**src/rtl/decode_pkg.sv**
```systemverilog
// Shared opcodes, format enum and decoded-bundle type for the RV32I/E decode stage.
// DECODE_RV32M_EN adds the is_muldiv bundle field.
package decode_pkg;

  localparam int unsigned XLEN_MAX   = 64;
  localparam int unsigned REG_AW_MAX = 5;

  localparam logic [6:0] OPC_LUI      = 7'b0110111;
  localparam logic [6:0] OPC_AUIPC    = 7'b0010111;
  localparam logic [6:0] OPC_JAL      = 7'b1101111;
  localparam logic [6:0] OPC_JALR     = 7'b1100111;
  localparam logic [6:0] OPC_BRANCH   = 7'b1100011;
  localparam logic [6:0] OPC_LOAD     = 7'b0000011;
  localparam logic [6:0] OPC_STORE    = 7'b0100011;
  localparam logic [6:0] OPC_OP_IMM   = 7'b0010011;
  localparam logic [6:0] OPC_OP       = 7'b0110011;
  localparam logic [6:0] OPC_MISC_MEM = 7'b0001111;
  localparam logic [6:0] OPC_SYSTEM   = 7'b1110011;

  localparam logic [31:0] INST_EBREAK = 32'h0010_0073;
  localparam logic [31:0] INST_ECALL  = 32'h0000_0073;

  typedef enum logic [2:0] {
    FMT_R    = 3'd0,
    FMT_I    = 3'd1,
    FMT_S    = 3'd2,
    FMT_B    = 3'd3,
    FMT_U    = 3'd4,
    FMT_J    = 3'd5,
    FMT_NONE = 3'd6
  } fmt_e;

  // pc/imm sized for the widest datapath; the stage truncates to its XLEN
  typedef struct packed {
    logic [XLEN_MAX-1:0]   pc;
    logic [6:0]            opcode;
    logic [2:0]            funct3;
    logic [6:0]            funct7;
    logic [REG_AW_MAX-1:0] rs1, rs2, rd;
    logic                  rs1_en, rs2_en, rd_we;
    logic [XLEN_MAX-1:0]   imm;
    fmt_e                  fmt;
    logic                  ebreak, ecall, illegal;
`ifdef DECODE_RV32M_EN
    logic                  is_muldiv;
`endif
  } dec_bundle_t;

endpackage

```
**src/rtl/decode_stage_if.sv**
```systemverilog
// Fetch-side handshake and execute-side decoded bundle of decode_stage.
// is_muldiv exists only when DECODE_RV32M_EN is defined.
interface decode_stage_if import decode_pkg::*; #(
  parameter int unsigned XLEN   = 32,
  parameter int unsigned REG_AW = 5
) ();
  logic              flush;
  logic              in_valid;
  logic              in_ready;
  logic [31:0]       inst;
  logic [XLEN-1:0]   pc;
  logic              out_valid;
  logic              out_ready;
  logic [XLEN-1:0]   out_pc;
  logic [6:0]        opcode;
  logic [2:0]        funct3;
  logic [6:0]        funct7;
  logic [REG_AW-1:0] rs1, rs2, rd;
  logic              rs1_en, rs2_en, rd_we;
  logic [XLEN-1:0]   imm;
  fmt_e              fmt;
  logic              ebreak, ecall, illegal;
`ifdef DECODE_RV32M_EN
  logic              is_muldiv;
`endif

  modport master (
    output flush, in_valid, inst, pc, out_ready,
    input  in_ready, out_valid, out_pc, opcode, funct3, funct7, rs1, rs2, rd,
           rs1_en, rs2_en, rd_we, imm, fmt, ebreak, ecall, illegal
`ifdef DECODE_RV32M_EN
         , is_muldiv
`endif
  );

  modport slave (
    input  flush, in_valid, inst, pc, out_ready,
    output in_ready, out_valid, out_pc, opcode, funct3, funct7, rs1, rs2, rd,
           rs1_en, rs2_en, rd_we, imm, fmt, ebreak, ecall, illegal
`ifdef DECODE_RV32M_EN
         , is_muldiv
`endif
  );
endinterface

```
**src/rtl/decode_comb.sv**
```systemverilog
// Purely combinational RV32I/E instruction decoder producing a dec_bundle_t.
// DECODE_RV32M_EN makes OP with funct7 = 0x01 legal and sets is_muldiv.
module decode_comb import decode_pkg::*; #(
  parameter int unsigned XLEN   = 32,
  parameter int unsigned REG_AW = 5
) (
  input  logic [31:0]     inst,
  input  logic [XLEN-1:0] pc,
  output dec_bundle_t     dec_c
);
  logic [6:0] opcode, funct7;
  logic [2:0] funct3;
  logic [4:0] rs1_f, rs2_f, rd_f;
  logic       use_rd, use_rs1, use_rs2, known, bad_fn, bad_reg, illegal;
  fmt_e       fmt;
  logic [XLEN_MAX-1:0] imm;

  assign opcode = inst[6:0];
  assign funct3 = inst[14:12];
  assign funct7 = inst[31:25];
  assign rd_f   = inst[11:7];
  assign rs1_f  = inst[19:15];
  assign rs2_f  = inst[24:20];

  function automatic logic reg_fits(input logic [4:0] idx);
    return (idx >> REG_AW) == 5'd0;
  endfunction

  // Format, operand usage and funct-field legality per opcode
  always_comb begin
    fmt     = FMT_NONE;
    use_rd  = 1'b0;
    use_rs1 = 1'b0;
    use_rs2 = 1'b0;
    known   = 1'b1;
    bad_fn  = 1'b0;
    case (opcode)
      OPC_LUI, OPC_AUIPC: begin fmt = FMT_U; use_rd = 1'b1; end
      OPC_JAL:            begin fmt = FMT_J; use_rd = 1'b1; end
      OPC_JALR, OPC_LOAD: begin fmt = FMT_I; use_rd = 1'b1; use_rs1 = 1'b1; end
      OPC_BRANCH:         begin fmt = FMT_B; use_rs1 = 1'b1; use_rs2 = 1'b1; end
      OPC_STORE:          begin fmt = FMT_S; use_rs1 = 1'b1; use_rs2 = 1'b1; end
      OPC_OP_IMM: begin
        fmt     = FMT_I;
        use_rd  = 1'b1;
        use_rs1 = 1'b1;
        if (funct3 == 3'b001)      bad_fn = funct7 != 7'h00;
        else if (funct3 == 3'b101) bad_fn = !(funct7 == 7'h00 || funct7 == 7'h20);
      end
      OPC_OP: begin
        fmt     = FMT_R;
        use_rd  = 1'b1;
        use_rs1 = 1'b1;
        use_rs2 = 1'b1;
        case (funct7)
          7'h00:   bad_fn = 1'b0;
          7'h20:   bad_fn = !(funct3 == 3'b000 || funct3 == 3'b101);
`ifdef DECODE_RV32M_EN
          7'h01:   bad_fn = 1'b0;
`endif
          default: bad_fn = 1'b1;
        endcase
      end
      OPC_MISC_MEM, OPC_SYSTEM: fmt = FMT_NONE;
      default: known = 1'b0;
    endcase
  end

  assign bad_reg = (use_rd  && !reg_fits(rd_f))  ||
                   (use_rs1 && !reg_fits(rs1_f)) ||
                   (use_rs2 && !reg_fits(rs2_f));
  assign illegal = !known || (inst[1:0] != 2'b11) || bad_fn || bad_reg;

  // Immediate reassembly, sign-extended from inst[31]
  always_comb begin
    imm = '0;
    case (fmt)
      FMT_I: imm = {{(XLEN_MAX-12){inst[31]}}, inst[31:20]};
      FMT_S: imm = {{(XLEN_MAX-12){inst[31]}}, inst[31:25], inst[11:7]};
      FMT_B: imm = {{(XLEN_MAX-13){inst[31]}}, inst[31], inst[7], inst[30:25], inst[11:8], 1'b0};
      FMT_U: imm = {{(XLEN_MAX-32){inst[31]}}, inst[31:12], 12'b0};
      FMT_J: imm = {{(XLEN_MAX-21){inst[31]}}, inst[31], inst[19:12], inst[20], inst[30:21], 1'b0};
      default: imm = '0;
    endcase
  end

  always_comb begin
    dec_c         = '0;
    dec_c.pc      = XLEN_MAX'(pc);
    dec_c.opcode  = opcode;
    dec_c.funct3  = funct3;
    dec_c.funct7  = funct7;
    dec_c.rs1     = (use_rs1 && !illegal) ? rs1_f : 5'd0;
    dec_c.rs2     = (use_rs2 && !illegal) ? rs2_f : 5'd0;
    dec_c.rd      = (use_rd  && !illegal) ? rd_f  : 5'd0;
    dec_c.rs1_en  = use_rs1 && !illegal;
    dec_c.rs2_en  = use_rs2 && !illegal;
    dec_c.rd_we   = use_rd && !illegal && (rd_f != 5'd0);
    dec_c.imm     = imm;
    dec_c.fmt     = fmt;
    dec_c.ebreak  = inst == INST_EBREAK;
    dec_c.ecall   = inst == INST_ECALL;
    dec_c.illegal = illegal;
`ifdef DECODE_RV32M_EN
    dec_c.is_muldiv = (opcode == OPC_OP) && (funct7 == 7'h01) && !illegal;
`endif
  end

endmodule

```
**src/rtl/decode_stage.sv**
```systemverilog
// Registered RV32I/E decode stage: decode_comb feeding a 2-entry (main + skid) buffer.
// Define DECODE_RV32M_EN to accept M-extension ops and expose is_muldiv.
module decode_stage import decode_pkg::*; #(
  parameter int unsigned XLEN   = 32,
  parameter int unsigned REG_AW = 5
) (
  input logic           clk,
  input logic           rst_n,
  decode_stage_if.slave bus
);
  typedef enum logic [1:0] {EMPTY, ONE, FULL} state_e;

  state_e      state;
  dec_bundle_t dec_c, main_q, skid_q;
  logic        out_valid_q, in_ready_q;
  logic        accept, drain;

  decode_comb #(.XLEN(XLEN), .REG_AW(REG_AW)) u_comb (
    .inst  (bus.inst),
    .pc    (bus.pc),
    .dec_c (dec_c)
  );

  assign accept = bus.in_valid & in_ready_q;
  assign drain  = out_valid_q & bus.out_ready;

  // Buffer occupancy; in_ready/out_valid are registered copies of the next state
  always_ff @(posedge clk or negedge rst_n) begin
    if (!rst_n) begin
      state       <= EMPTY;
      out_valid_q <= 1'b0;
      in_ready_q  <= 1'b0;
      main_q      <= '0;
      skid_q      <= '0;
    end else if (bus.flush) begin
      state       <= EMPTY;
      out_valid_q <= 1'b0;
      in_ready_q  <= 1'b1;
    end else begin
      case (state)
        EMPTY: begin
          in_ready_q  <= 1'b1;
          out_valid_q <= accept;
          if (accept) begin
            main_q <= dec_c;
            state  <= ONE;
          end
        end
        ONE: begin
          if (accept && drain) begin
            main_q <= dec_c;
          end else if (accept) begin
            skid_q     <= dec_c;
            state      <= FULL;
            in_ready_q <= 1'b0;
          end else if (drain) begin
            state       <= EMPTY;
            out_valid_q <= 1'b0;
          end
        end
        FULL: begin
          if (drain) begin
            main_q     <= skid_q;
            state      <= ONE;
            in_ready_q <= 1'b1;
          end
        end
        default: state <= EMPTY;
      endcase
    end
  end

  assign bus.in_ready  = in_ready_q;
  assign bus.out_valid = out_valid_q;
  assign bus.out_pc    = XLEN'(main_q.pc);
  assign bus.opcode    = main_q.opcode;
  assign bus.funct3    = main_q.funct3;
  assign bus.funct7    = main_q.funct7;
  assign bus.rs1       = REG_AW'(main_q.rs1);
  assign bus.rs2       = REG_AW'(main_q.rs2);
  assign bus.rd        = REG_AW'(main_q.rd);
  assign bus.rs1_en    = main_q.rs1_en;
  assign bus.rs2_en    = main_q.rs2_en;
  assign bus.rd_we     = main_q.rd_we;
  assign bus.imm       = XLEN'(main_q.imm);
  assign bus.fmt       = main_q.fmt;
  assign bus.ebreak    = main_q.ebreak;
  assign bus.ecall     = main_q.ecall;
  assign bus.illegal   = main_q.illegal;
`ifdef DECODE_RV32M_EN
  assign bus.is_muldiv = main_q.is_muldiv;
`endif

endmodule

```
**src/flat_wrapper.sv**
```systemverilog
// flat-port wrapper written by rule: the top's interface ports become plain ports
module decode_stage_flat import decode_pkg::*;
#(
  parameter int unsigned XLEN   = 32,
  parameter int unsigned REG_AW = 5
)
  (clk, rst_n, bus_flush, bus_in_valid, bus_inst, bus_pc, bus_out_ready, bus_in_ready, bus_out_valid, bus_out_pc, bus_opcode, bus_funct3, bus_funct7, bus_rs1, bus_rs2, bus_rd, bus_rs1_en, bus_rs2_en, bus_rd_we, bus_imm, bus_fmt, bus_ebreak, bus_ecall, bus_illegal);
  decode_stage_if #(.XLEN(XLEN), .REG_AW(REG_AW)) bus_i ();
  input logic clk;
  input logic rst_n;
  input wire logic [$bits(bus_i.flush)-1:0] bus_flush;
  input wire logic [$bits(bus_i.in_valid)-1:0] bus_in_valid;
  input wire logic [$bits(bus_i.inst)-1:0] bus_inst;
  input wire logic [$bits(bus_i.pc)-1:0] bus_pc;
  input wire logic [$bits(bus_i.out_ready)-1:0] bus_out_ready;
  output wire logic [$bits(bus_i.in_ready)-1:0] bus_in_ready;
  output wire logic [$bits(bus_i.out_valid)-1:0] bus_out_valid;
  output wire logic [$bits(bus_i.out_pc)-1:0] bus_out_pc;
  output wire logic [$bits(bus_i.opcode)-1:0] bus_opcode;
  output wire logic [$bits(bus_i.funct3)-1:0] bus_funct3;
  output wire logic [$bits(bus_i.funct7)-1:0] bus_funct7;
  output wire logic [$bits(bus_i.rs1)-1:0] bus_rs1;
  output wire logic [$bits(bus_i.rs2)-1:0] bus_rs2;
  output wire logic [$bits(bus_i.rd)-1:0] bus_rd;
  output wire logic [$bits(bus_i.rs1_en)-1:0] bus_rs1_en;
  output wire logic [$bits(bus_i.rs2_en)-1:0] bus_rs2_en;
  output wire logic [$bits(bus_i.rd_we)-1:0] bus_rd_we;
  output wire logic [$bits(bus_i.imm)-1:0] bus_imm;
  output wire logic [$bits(bus_i.fmt)-1:0] bus_fmt;
  output wire logic [$bits(bus_i.ebreak)-1:0] bus_ebreak;
  output wire logic [$bits(bus_i.ecall)-1:0] bus_ecall;
  output wire logic [$bits(bus_i.illegal)-1:0] bus_illegal;
  assign bus_i.flush = bus_flush;
  assign bus_i.in_valid = bus_in_valid;
  assign bus_i.inst = bus_inst;
  assign bus_i.pc = bus_pc;
  assign bus_i.out_ready = bus_out_ready;
  assign bus_in_ready = bus_i.in_ready;
  assign bus_out_valid = bus_i.out_valid;
  assign bus_out_pc = bus_i.out_pc;
  assign bus_opcode = bus_i.opcode;
  assign bus_funct3 = bus_i.funct3;
  assign bus_funct7 = bus_i.funct7;
  assign bus_rs1 = bus_i.rs1;
  assign bus_rs2 = bus_i.rs2;
  assign bus_rd = bus_i.rd;
  assign bus_rs1_en = bus_i.rs1_en;
  assign bus_rs2_en = bus_i.rs2_en;
  assign bus_rd_we = bus_i.rd_we;
  assign bus_imm = bus_i.imm;
  assign bus_fmt = bus_i.fmt;
  assign bus_ebreak = bus_i.ebreak;
  assign bus_ecall = bus_i.ecall;
  assign bus_illegal = bus_i.illegal;
  decode_stage #(.XLEN(XLEN), .REG_AW(REG_AW)) u_core (.clk(clk), .rst_n(rst_n), .bus(bus_i));
endmodule
```
**config.mk**
```make
export PLATFORM = asap7
export DESIGN_NAME = decode_stage_flat
export DESIGN_NICKNAME = d
export VERILOG_FILES = /design/src/rtl/decode_pkg.sv /design/src/rtl/decode_stage_if.sv /design/src/rtl/decode_comb.sv /design/src/rtl/decode_stage.sv /design/src/flat_wrapper.sv
export SDC_FILE = /design/constraint.sdc
export NUM_CORES = 1
export LEC_CHECK = 0
export ABC_CLOCK_PERIOD_IN_PS = 537
export BUFFER_PORTS_ARGS = -buffer_cell BUFx2_ASAP7_75t_R
export CORE_MARGIN = 0.5
export CORE_UTILIZATION = 55
export CORNER = WC
export CTS_CLUSTER_SIZE = 12
export DETAILED_ROUTE_END_ITERATION = 8
export PLACE_DENSITY = 0.75
export RECOVER_POWER = 100
export SLEW_MARGIN = 20
export SYNTH_ARGS = -nofsm -noshare
export SYNTH_HDL_FRONTEND = slang
export SYNTH_HIERARCHICAL = 1
export SYNTH_MINIMUM_KEEP_SIZE = 0
export SYNTH_SLANG_ARGS = --single-unit
```
**constraint.sdc**
```tcl
# times in ps, capacitances in fF
create_clock -name clk -period 537 [get_ports clk]
set_input_delay 53.7 -clock clk [delete_from_list [all_inputs] [get_ports clk]]
set_output_delay 53.7 -clock clk [all_outputs]
set_load 5 [all_outputs]
```
-- After elaboration in Yosys (flattened, before gate mapping)
Index checks and enable logic that the tools add are counted.
- equality and inequality tests: 34
- mux-type cells: 34
- reduce and logical (&&, ||, !) cells: 32
- bitwise operators: 4
- operators with widths (cell ; count):
    $mux 137 ; 3
    $pmux 137 s3 ; 1
    $pmux 64 s5 ; 1
    $eq 32x21->1 const B ; 1
    $eq 32x7->1 const B ; 1
    $eq 7x6->1 const B ; 4
    $eq 7x7->1 const B ; 4
    $pmux 3 s6 ; 1
    $reduce_and 4->1 ; 4
    $mux 5 ; 3
    $eq 7x5->1 const B ; 2
    $mux 1 ; 14
    $mux 2 ; 6
    $ne 3x2->1 const B ; 4
    $reduce_or 11->1 ; 1
    $eq 3x3->1 const B ; 3
    $eq 7x2->1 const B ; 1
    $eq 7x4->1 const B ; 1
    $logic_not 7->1 ; 1
    $reduce_bool 7->1 ; 1
    $reduce_or 7->1 ; 1
    $eq 3x1->1 const B ; 2
    $eq 3x2->1 const B ; 2
    $ne 2x1->1 const B ; 3
    other kinds (22) ; 39
- bits of input ports: 69
- logic and storage cells: 137
- output and inout bits: 107
- register bits after elaboration: 246

-- Depth between registers and ports, before layout
Gate-level depths: netlist of run 1.
- depth after elaboration: 12
- mapped depth: 10
- depth with buffers taken out: 8

-- Modules after synthesis
The synthesis of run 1 kept the hierarchy.
- modules (own cells, without submodules) (module ; times used ; area each (um^2) ; cells an instance ; sequential area each (um^2)):
    decode_stage ; 1 ; 161.284 ; 983 ; 81.123
    decode_comb ; 1 ; 19.085 ; 236 ; 0.000

-- Least setup slack after synthesis of run 1
No wires, ideal clock.
- path kind: in2reg
- start: input bus_inst[0]
- end: register u_core.main_q, in the netlist u_core/bus.imm[31]
- setup time: 39.3 ps
- path buffers: 1
- arrival time: 427.2 ps
- path slack: 70.4 ps
- stages on the path: 7
- required time: 497.7 ps
- cells stage by stage: AND2x2 AND5x1 BUFx2 OA21x2 OAI21x1 OA211x2 AOI22x1
- RTL lines (what ; line ; RTL):
    start: declaration ; flat_wrapper.sv:13 ; input wire logic [$bits(bus_i.inst)-1:0] bus_inst;
    end signal: assignment ; decode_stage.sv:63 ; main_q <= skid_q;
    end: declaration ; decode_stage.sv:14 ; dec_bundle_t dec_c, main_q, skid_q;

-- Final worst setup path of run 1
- start: register u_core.state[0]
- end: register u_core.main_q, in the netlist u_core/bus.out_pc[14]
- cells in the longest elaborated chain, start to end: 3
- elaborated cells on any way between the ends: 9
- those cells by class: eq/ne: 5; mux: 1; reduce/logical: 3
- ends and longest elaborated chain (what ; line ; RTL):
    start: declaration ; decode_stage.sv:13 ; state_e state;
    start signal: assignment ; decode_stage.sv:30 ; state <= EMPTY;
    start signal: assignment ; decode_stage.sv:36 ; state <= EMPTY;
    start signal: assignment ; decode_stage.sv:46 ; state <= ONE;
    $eq 2x2->1 (tied with other cells) ; decode_stage.sv:40 ; case (state)
    $ne 2x1->1 (no line) or $reduce_bool 3->1 (tied branches) ; n/a ;
    $reduce_and 5->1 (no line) ; n/a ;
Parallel ways exist; a longest one is shown, timed or not.
A chain may end at the register's enable or synchronous reset.

==> results of run 1 <==
==> path summary, 6_finish.rpt <==
kind / startpoint / endpoint / slack [ps] / depth (start not counted)
setup / recovery: u_core/state[0] / u_core/bus.out_pc[14] / 27 / 5
hold / removal: bus_inst[10] / u_core/skid_q[76] / 7 / 4
setup reg to reg: u_core/state[0] / u_core/bus.out_pc[14] / 27 / 5
hold reg to reg: u_core/bus.out_pc[13] / u_core/bus.out_pc[13] / 83 / 1
max in group asynchronous: rst_n / u_core/skid_q[75] / 320 / 4
min in group asynchronous: rst_n / u_core/skid_q[72] / 84 / 4
==> metal layers <==
metal | vias to the layer above | wire length [µm] | part of all wire | track usage
M7 | - | 0 | 0 | 0
M6 | 0 | 0 | 0 | 0
M5 | 0 | 105 | 0.025 | 0.0262
M4 | 159 | 577 | 0.14 | 0.0329
M3 | 1312 | 2160 | 0.51 | 0.292
M2 | 7632 | 1390 | 0.33 | 0.343
M1 | 4740 | - | - | -
==> sequential cells by signal (all words and copies together) (netlist names), 2 cells and up <==
signal	flops
u_core/skid_q	105
u_core/bus.opcode	7
u_core/bus.fmt	3
u_core/bus.out_pc	32
u_core/bus.funct3	3
u_core/bus.rs1	5
u_core/bus.funct7	7
u_core/bus.imm	32
u_core/bus.rd	5
u_core/bus.rs2	5
u_core/state	2
==> cell usage in the layout, fill, tap and decap left out, drive strengths merged <==
| master | n |
|---|---|
| OR5 | 1 |
| AOI21 | 1 |
| AND5 | 1 |
| AO31 | 1 |
| BUF | 415 |
| OAI21 | 213 |
| OR3 | 9 |
| AND3 | 20 |
| OA211 | 107 |
| OA21 | 107 |
| AO32 | 8 |
| TIEHI | 214 |
| NOR2 | 3 |
| AO221 | 3 |
| OR4 | 9 |
| NAND2 | 4 |
| NAND3 | 1 |
| AOI211 | 1 |
| AND4 | 4 |
| AO21 | 30 |
| OR2 | 2 |
| DFFASRHQN | 214 |
| AND2 | 19 |
| INV | 125 |
| AOI22 | 105 |
==> where the power goes <==
part | switching, µW | internal (µW) | total, µW
clock | 129 | 172 | 301
sequential | 103 | 550 | 654
combinational | 299 | 244 | 545
total | 531 | 966 | 1500
==> final cells by class <==
type                       instances  area (µm²)
fill                            1646         107
sequential                       214        81.1
multi-input combinational        649        74.9
timing repair buffer             373        29.4
tie                              214        9.36
clock buffer                      42        6.31
inverter                         124        5.57
tap                              132        3.85
clock inverter                     1      0.0729
==> metrics by stage <==
| stage | utilization | cell area, µm² | setup slack [ps] |
|---|---|---|---|
| 4_1_cts | 0.658 | 209 | 41.6 |
| 3_3_place_gp | 0.606 | 192 | 45.6 |
| 2_1_floorplan | - | 185 | 96.2 |
| 5_1_grt | 0.663 | 211 | 10.7 |
| 3_5_place_dp | 0.606 | 192 | 41.1 |
| 6_report | 0.663 | 211 | 27.2 |
==> critical path: stages (launching register included) <==
cell	delay (ps)
DFFASRHQNx1	137
INVx6	22
OR4x1	85
NAND3x2	103
BUFx3	103
AOI22x1	35
==> timing repair <==
item,CTS,global route
setup buffers,0,0
hold endpoints to repair,198,12
setup endpoints to repair,0,0
hold buffers,138,13
==> results by group, run 1 <==
Route
  • Post-DRT Antenna Nets: 0
  • WL/cell: roughly 2.4 µm
  • Via count: roughly 14k
  • First-iteration detailed-routing DRC count: 395
  • Detailed Routing Iterations Pass 1: 4
  • Via/cell ratio: 7.91
  • Residual DRC: 0
  • WL final: between 4 and 5 mm

Pwr
  • Power Density: 7120 nW/µm²
  • VDD IR max: between 1.5 and 2 mV
  • Pleak: 1.94 µW
  • Tot Pwr: 1500 µW

Setup path
  • Critical path class: flip-flop to flip-flop
  • Crit path max fanout: 17
  • Critical Path AT: 638 ps
  • Required time worst endpoint: about 670 ps
  • Crit path launch type: flip-flop
  • Critical Path End Type: flip-flop

Run status
  • Outcome: complete, but fails checks
  • Failing checks: max-slew violations

Layout
  • Number of diodes: 0
  • Fraction of layout cells with a size suffix above 1: 0.408
  • P&R area growth vs syn: 19.9%
  • Nets: around 1.7k
  • Finished Layout Cells: between 1.5k and 2k

Die
  • Io pins: approximately 180
  • Initial Util: 0.553
  • Die Y: 18.9 µm
  • Total core area: between 300 and 400 µm²
  • Die Wd: approximately 19 µm
  • Standard-cell rows: 66
  • Die area: 356 µm²

CTS
  • CTS tree: done
  • Reg clk slew, reported paths: approximately 23 ps
  • Worst-Skew Late Latency: ~150 ps
  • H-Tree Depth: 1
  • Num CTS Buffers: 27
  • # clock sinks: between 200 and 250
  • Max Root-Sink Buffers: 3
  • Root buf cell: BUFx4

Timing
  • WHS: about 6.8 ps
  • RSZ-0062 raised after global routing: false
  • Period utilisation layout: 0.949
  • Fin. max-slew vios: about 220
  • Clock Skews: 10.7 ps
  • Slew Limit Headroom: -0.458
  • Setup Total Neg Slack: 0 ps
  • Fmax: a little under 2 GHz
  • Tightest Pin Transition: about 470 ps
  • Final setup viols: 0
  • Final Critical Period: roughly 510 ps
  • Final hold viol count: 0

Placement
  • IO Port Bufs: about 180
  • HPWL after DPL: about 2.7 mm
  • Gpl congestion: 0.576
  • Placed Cells: between 1.5k and 2k

Global routing
  • Vias in the first global route: between 10k and 15k
  • Global-route wire length before repair: ~6.6 mm
  • Grt total ovfl: 0
  • Gr usage total: 0.142
  • Largest net degree at the start of global routing: 65

Synth
  • Syn Area/Cell: ~0.15 µm²
  • Syn Inst Count: 1155
  • Synth warn: 34
  • Area of the mapped netlist: about 180 µm²

Worst hold path
  • Min-delay worst type: primary input to flip-flop

Job
  • Max-cap violations: 0
Note: power is estimated with default switching activity, not from simulation.
==> run 2, diff against run 1 <==
Settings changed: SYNTH_HIERARCHICAL 1 to unset, SYNTH_MINIMUM_KEEP_SIZE 0 to unset.
==> results by group, run 2 <==
Run status
  • Outcome: complete, but fails checks
  • Failing checks: max-slew violations

Pwr
  • Power Density: ~6400 nW/µm²
  • Tot Pwr: around 1300 µW
  • Pleak: between 1.5 and 2 µW
  • Clock power frac: 0.248
  • Net Sw Frac: 0.331
  • Pint: between 800 and 900 µW
  • VDD IR max: approximately 2.9 mV
  • Sequential Power Share: 0.426
  • Combinational power share: 0.326
  • Psw: between 400 and 500 µW

Worst hold path
  • Min-delay worst type: primary input to flip-flop

Synth
  • Post-synthesis sequential area ratio: 0.511
  • Synth area leader: DFFASRHQNx1
  • Post-synthesis cell type count: 35
  • Fraction of registers with async set/reset: 1.00
  • Post-synthesis register bit count: between 200 and 250
  • Syn Area/Cell: approximately 0.15 µm²
  • Synth warn: 1
  • Syn Inst Count: around 1.1k
  • Area of the mapped netlist: approximately 160 µm²
  • Most frequent cell after synthesis: DFFASRHQNx1
  • Top_reg_cell synth: DFFASRHQNx1
  • Share of Yosys cell area claimed by the top area cell type: 0.511
  • Area contributors post-synth: DFFASRHQNx1 (51%), AO21x1 (6.8%), AOI21x1 (5.7%)
  • Synth cell count leaders: DFFASRHQNx1 (214), INVx1 (140), AO21x1 (123), BUFx2 (82), AOI21x1 (78)

Route
  • First-iteration detailed-routing DRC count: between 300 and 400
  • Via count: ~13k
  • Detailed Routing Iterations Pass 1: 4
  • WL/cell: approximately 2.1 µm
  • WL final: 3.64 mm
  • Post-DRT Antenna Nets: 0
  • Via/cell ratio: ~7.2
  • Residual DRC: 0

CTS
  • Max Root-Sink Buffers: 3
  • Num CTS Buffers: 26
  • Reg clk slew, reported paths: 24 ps
  • Root buf cell: BUFx4
  • H-Tree Depth: 1
  • Worst-Skew Late Latency: 144 ps
  • # clock sinks: ~210
  • CTS tree: done

Die
  • Standard-cell rows: 62
  • Total core area: between 200 and 300 µm²
  • Die Wd: between 15 and 20 µm
  • Initial Util: 0.561
  • Io pins: about 180
  • Die Y: 18.0 µm
  • Die area: 324 µm²

Timing
  • Final setup viols: 0
  • Clock Skews: 11.1 ps
  • Tightest Pin Transition: ~600 ps
  • Slew Limit Headroom: -0.823
  • RSZ-0062 raised after global routing: false
  • Setup Total Neg Slack: 0 ps
  • Period utilisation layout: 0.964
  • Fmax: a little under 2 GHz
  • Final hold viol count: 0
  • Final Critical Period: slightly above 500 ps
  • Fin. max-slew vios: between 100 and 150

Setup path
  • Crit path max fanout: 29
  • Crit path launch type: flip-flop
  • Critical Path End Type: flip-flop
  • Critical path class: flip-flop to flip-flop
  • CP max stage delay: about 140 ps
  • Critical Path AT: between 600 and 700 ps
  • CP max-delay cell: DFFASRHQNx1
  • Required time worst endpoint: between 600 and 700 ps
  • Critical Path, Cell by Cell: INVx1 > AND5x1 > BUFx6f > BUFx5 > NOR2x1 > AO21x1 > BUFx2

Global routing
  • Vias in the first global route: ~12k
  • Gr usage total: 0.136
  • Grt total ovfl: 0
  • Largest net degree at the start of global routing: 84
  • Global-route wire length before repair: approximately 5.7 mm

Layout
  • # fillers: about 1.5k
  • Most frequent cells in the layout: BUFx2 (383), DFFASRHQNx1 (214), TIEHIx1 (214), INVx1 (142), AO21x1 (123)
  • Fraction of layout cells with a size suffix above 1: 0.356
  • Footprint of the multi-input gates: roughly 64 µm²
  • Max reg flops: about 110
  • Register Area: 81.1 µm²
  • Number of diodes: 0
  • Nets: 1676
  • P&R area growth vs syn: 26.4%
  • Commonest non-fill, non-tap cell in the layout: BUFx2
  • Top reg by flops: u_core.skid_q

Placement
  • HPWL after DPL: between 2 and 2.5 mm
  • Gpl congestion: 0.602
  • IO Port Bufs: about 180

Job
  • Max-cap violations: 0
-- run 2: worst max-delay path: cells and delay by family, from the launching register on --
| family | cells | cell delay, ps |
|---|---|---|
| flops | 1 | 139 |
| simple gates | 2 | 104 |
| buf+inv | 4 | 201 |
| compound gates | 1 | 37 |
-- run 2: path summary, 6_finish.rpt --
path                            depth (start not counted)                 end  slack, ps             start
worst max register to register                          7  u_core.skid_q[126]         19   u_core.state[0]
max in group asynchronous                               5  u_core.bus.imm[17]        251             rst_n
worst min-delay path                                    4   u_core.skid_q[68]         10      bus_inst[31]
worst min register to register                          1    u_core.skid_q[1]         82  u_core.skid_q[1]
min in group asynchronous                               5   u_core.skid_q[10]         81             rst_n
worst max-delay path                                    7  u_core.skid_q[126]         19   u_core.state[0]
-- run 2: area by class of cell --
| class | instances | share of cell area |
|---|---|---|
| Multi-Input combinational cell | 618 | 0.320 |
| Sequential cell | 214 | 0.404 |
| Tie cell | 214 | 0.0466 |
| Timing Repair Buffer | 391 | 0.145 |
| Clock buffer | 43 | 0.0343 |
| Tap cell | 124 | 0.0180 |
| Inverter | 142 | 0.0310 |
-- run 2: logic make-up after synthesis --
logic type | share of synthesized area
AND/OR/NAND/NOR | 0.134
AO/OA/AOI/OAI | 0.271
flip-flops | 0.511
other | 0.000275
buffers and inverters | 0.0838
-- run 2: power groups by stage --
| stage | Clock [µW] | Combinational (µW) | Sequential (µW) |
|---|---|---|---|
| floorplan | 0 | 292 | 541 |
| global placement | 0 | 373 | 549 |
| detailed placement | 0 | 377 | 552 |
| CTS | 318 | 416 | 545 |
| global route | 332 | 436 | 553 |
| finish | 318 | 418 | 546 |
-- run 2: what timing repair did --
action,4_1_cts,5_1_grt
setup buffers,0,0
hold endpoints to repair,247,14
hold buffers,165,12
-- run 2: through the flow --
step	hold WS [ps]	setup slack (ps)	instances	util	instance area, µm²
after detailed placement	82.6	49.6	1526	0.641	181
after global placement	82.2	56.0	1526	0.641	181
after floorplan	25.5	70.9	1282	-	168
after CTS	0.162	34.9	1734	0.708	200
after global routing	-0.936	6.89	1746	0.709	201
final	9.79	19.1	1746	0.709	201
-- run 2: layer usage --
layer  track usage  wire length (µm)
M7               0                 0
M2           0.315              1170
M3           0.290              1880
M4          0.0293               461
M6               0                 0
M5          0.0300               120
==> run 3, diff against run 2 <==
Settings changed: ABC_AREA set to 1.
==> results by group, run 3 <==
Timing
  • Period utilisation layout: 0.950
  • Fmax: approximately 2.0 GHz
  • RSZ-0062 raised after global routing: false
  • Clock Skews: 13.6 ps
  • Tightest Pin Transition: about 550 ps
  • Fin. max-slew vios: 80
  • Final setup viols: 0
  • Final Critical Period: slightly above 500 ps
  • Slew Limit Headroom: -0.715
  • Final hold viol count: 0
  • Setup Total Neg Slack: 0 ps

CTS
  • CTS tree: done
  • Worst-Skew Late Latency: 145 ps
  • Reg clk slew, reported paths: around 23 ps
  • Num CTS Buffers: 27
  • Max Root-Sink Buffers: 3
  • Root buf cell: BUFx4
  • H-Tree Depth: 1
  • # clock sinks: ~210

Route
  • First-iteration detailed-routing DRC count: between 200 and 300
  • Post-DRT Antenna Nets: 0
  • Detailed Routing Iterations Pass 1: 4
  • WL/cell: between 1.5 and 2 µm
  • Via count: 13.0k
  • WL final: 3.73 mm
  • Residual DRC: 0
  • Via/cell ratio: 6.76

Global routing
  • Global-route wire length before repair: 5.96 mm
  • Grt total ovfl: 0
  • Largest net degree at the start of global routing: 80
  • Vias in the first global route: ~12k
  • Gr usage total: 0.133

Layout
  • Fraction of layout cells with a size suffix above 1: 0.282
  • Most frequent cells in the layout: BUFx2 (363), AO21x1 (225), DFFASRHQNx1 (214), TIEHIx1 (214), NOR2x1 (162)
  • Nets: 1844
  • Number of diodes: 0
  • # fillers: ~1.7k
  • P&R area growth vs syn: 24.1%
  • Top reg by flops: u_core.skid_q
  • Register Area: 81.1 µm²
  • Footprint of the multi-input gates: roughly 75 µm²
  • Commonest non-fill, non-tap cell in the layout: BUFx2
  • Max reg flops: 105

Synth
  • Synth warn: 1
  • Fraction of registers with async set/reset: 1.00
  • Post-synthesis cell type count: 31
  • Syn Inst Count: around 1.2k
  • Top_reg_cell synth: DFFASRHQNx1
  • Most frequent cell after synthesis: AO21x1
  • Post-synthesis register bit count: 214
  • Synth area leader: DFFASRHQNx1
  • Share of Yosys cell area claimed by the top area cell type: 0.476
  • Syn Area/Cell: around 0.14 µm²
  • Post-synthesis sequential area ratio: 0.476
  • Synth cell count leaders: AO21x1 (225), DFFASRHQNx1 (214), NOR2x1 (162), INVx1 (161), NAND2x1 (88)
  • Area contributors post-synth: DFFASRHQNx1 (48%), AO21x1 (12%), NOR2x1 (8.3%)
  • Area of the mapped netlist: approximately 170 µm²

Setup path
  • Crit path max fanout: 22
  • Crit path launch type: flip-flop
  • Critical Path, Cell by Cell: INVx2 > NAND2x1 > NAND2x1 > NAND3x1 > NOR2x2 > BUFx2 > BUFx2 > OAI21x1
  • CP max stage delay: ~99 ps
  • Critical path class: flip-flop to flip-flop
  • CP max-delay cell: DFFASRHQNx1
  • Critical Path AT: roughly 610 ps
  • Slack of the worst reg-to-reg path: 27 ps
  • R2R Path End: u_core.bus.rd[2]
  • Required time worst endpoint: 640 ps
  • Critical Path End Type: flip-flop
  • Critical R2R Launch: u_core.bus.in_ready
  • R2R depth: 8

Worst hold path
  • Min-delay worst type: primary input to flip-flop
  • Min-Delay Path Depth: 5
  • WHS Endpoint: u_core.skid_q[73]
  • Min-delay src: bus_inst[7]

Run status
  • Outcome: complete, but fails checks
  • Failing checks: max-slew violations

Die
  • Die Y: between 15 and 20 µm
  • Initial Util: 0.553
  • Die Wd: 18.6 µm
  • Total core area: approximately 310 µm²
  • Standard-cell rows: 65
  • Die area: about 350 µm²
  • Io pins: about 180

Job
  • Max-cap violations: 0

Pwr
  • Tot Pwr: between 1500 and 2000 µW
  • Power Density: between 8000 and 9000 nW/µm²
  • Pleak: 2.09 µW
  • VDD IR max: roughly 2.6 mV

Placement
  • HPWL after DPL: 2.48 mm
  • Gpl congestion: around 0.58
  • IO Port Bufs: approximately 180
-- run 3: changes by cell type in the layout (fill, tap and decap cells not counted), moves of 20 or more --
cell	previous run	this run
NOR2x1	62	162
OAI21x1	2	80
AO21x1	123	225
BUFx2	383	363
AND3x1	32	57
AOI21x1	78	55
OA211x2	65	0
-- run 3: layout make-up --
type	count	area share
Tap cell	130	0.0179
Clock buffer	45	0.0307
Sequential cell	214	0.384
Inverter	172	0.0370
Multi-Input combinational cell	780	0.357
Timing Repair Buffer	366	0.130
Tie cell	214	0.0443
-- run 3: kinds of logic after synthesis --
kind of cell	Yosys count	synth area share
and+or+nand+nor	393	0.217
AOI/OAI and AO/OA	387	0.226
other	1	0.000257
buffers and inverters	250	0.0812
DFF	214	0.476
-- run 3: metal layers --
layer	track usage	vias up	wire, µm
M7	0	-	0
M4	0.0203	143	470
M3	0.277	953	1880
M5	0.0230	2	96
M1	-	4824	-
M2	0.329	7068	1280
M6	0	0	0
-- run 3: how the worst max path moves through the flow --
stage | from | endpoint | slack, ps | cells past startpoint
2_1_floorplan | u_core.state[1] | u_core.bus.rs2[0] | 56 | 11
3_3_place_gp | bus_inst[2] | u_core.bus.imm[18] | 27 | 11
3_5_place_dp | bus_inst[2] | u_core.bus.imm[16] | 15 | 11
4_1_cts | u_core.bus.in_ready | u_core.bus.imm[16] | 43 | 10
5_1_grt | u_core.bus.in_ready | u_core.bus.rd[2] | 14 | 8
6_report | u_core.bus.in_ready | u_core.bus.rd[2] | 27 | 8
-- run 3: timing repair --
action	in CTS	in global routing
hold buffers	146	6
endpoints found under the hold margin	249	8
setup buffers	0	0
-- run 3: report_power, final --
group / internal, µW / switching [µW]
Clock: 174 / 129
Combinational: 350 / 501
Sequential: 598 / 102
Total: 1120 / 732
-- run 3: per-stage QoR --
stage	hold slack, ps	instance area (µm²)	instances	setup slack [ps]	util
finish	5.91	211	1921	26.6	0.686
global route	0.0910	211	1921	13.6	0.686
CTS	0.209	212	1915	42.6	0.687
detailed placement	82.2	194	1724	15.4	0.631
global placement	81.6	194	1724	26.6	0.631
floorplan	25.5	180	1458	55.7	-
-- run 3: critical path, delay by kind of cell (launching register included) --
kind            cells  cell delay [ps]
buf+inv             3              185
simple gates        4              146
flops               1               99
compound gates      1               27
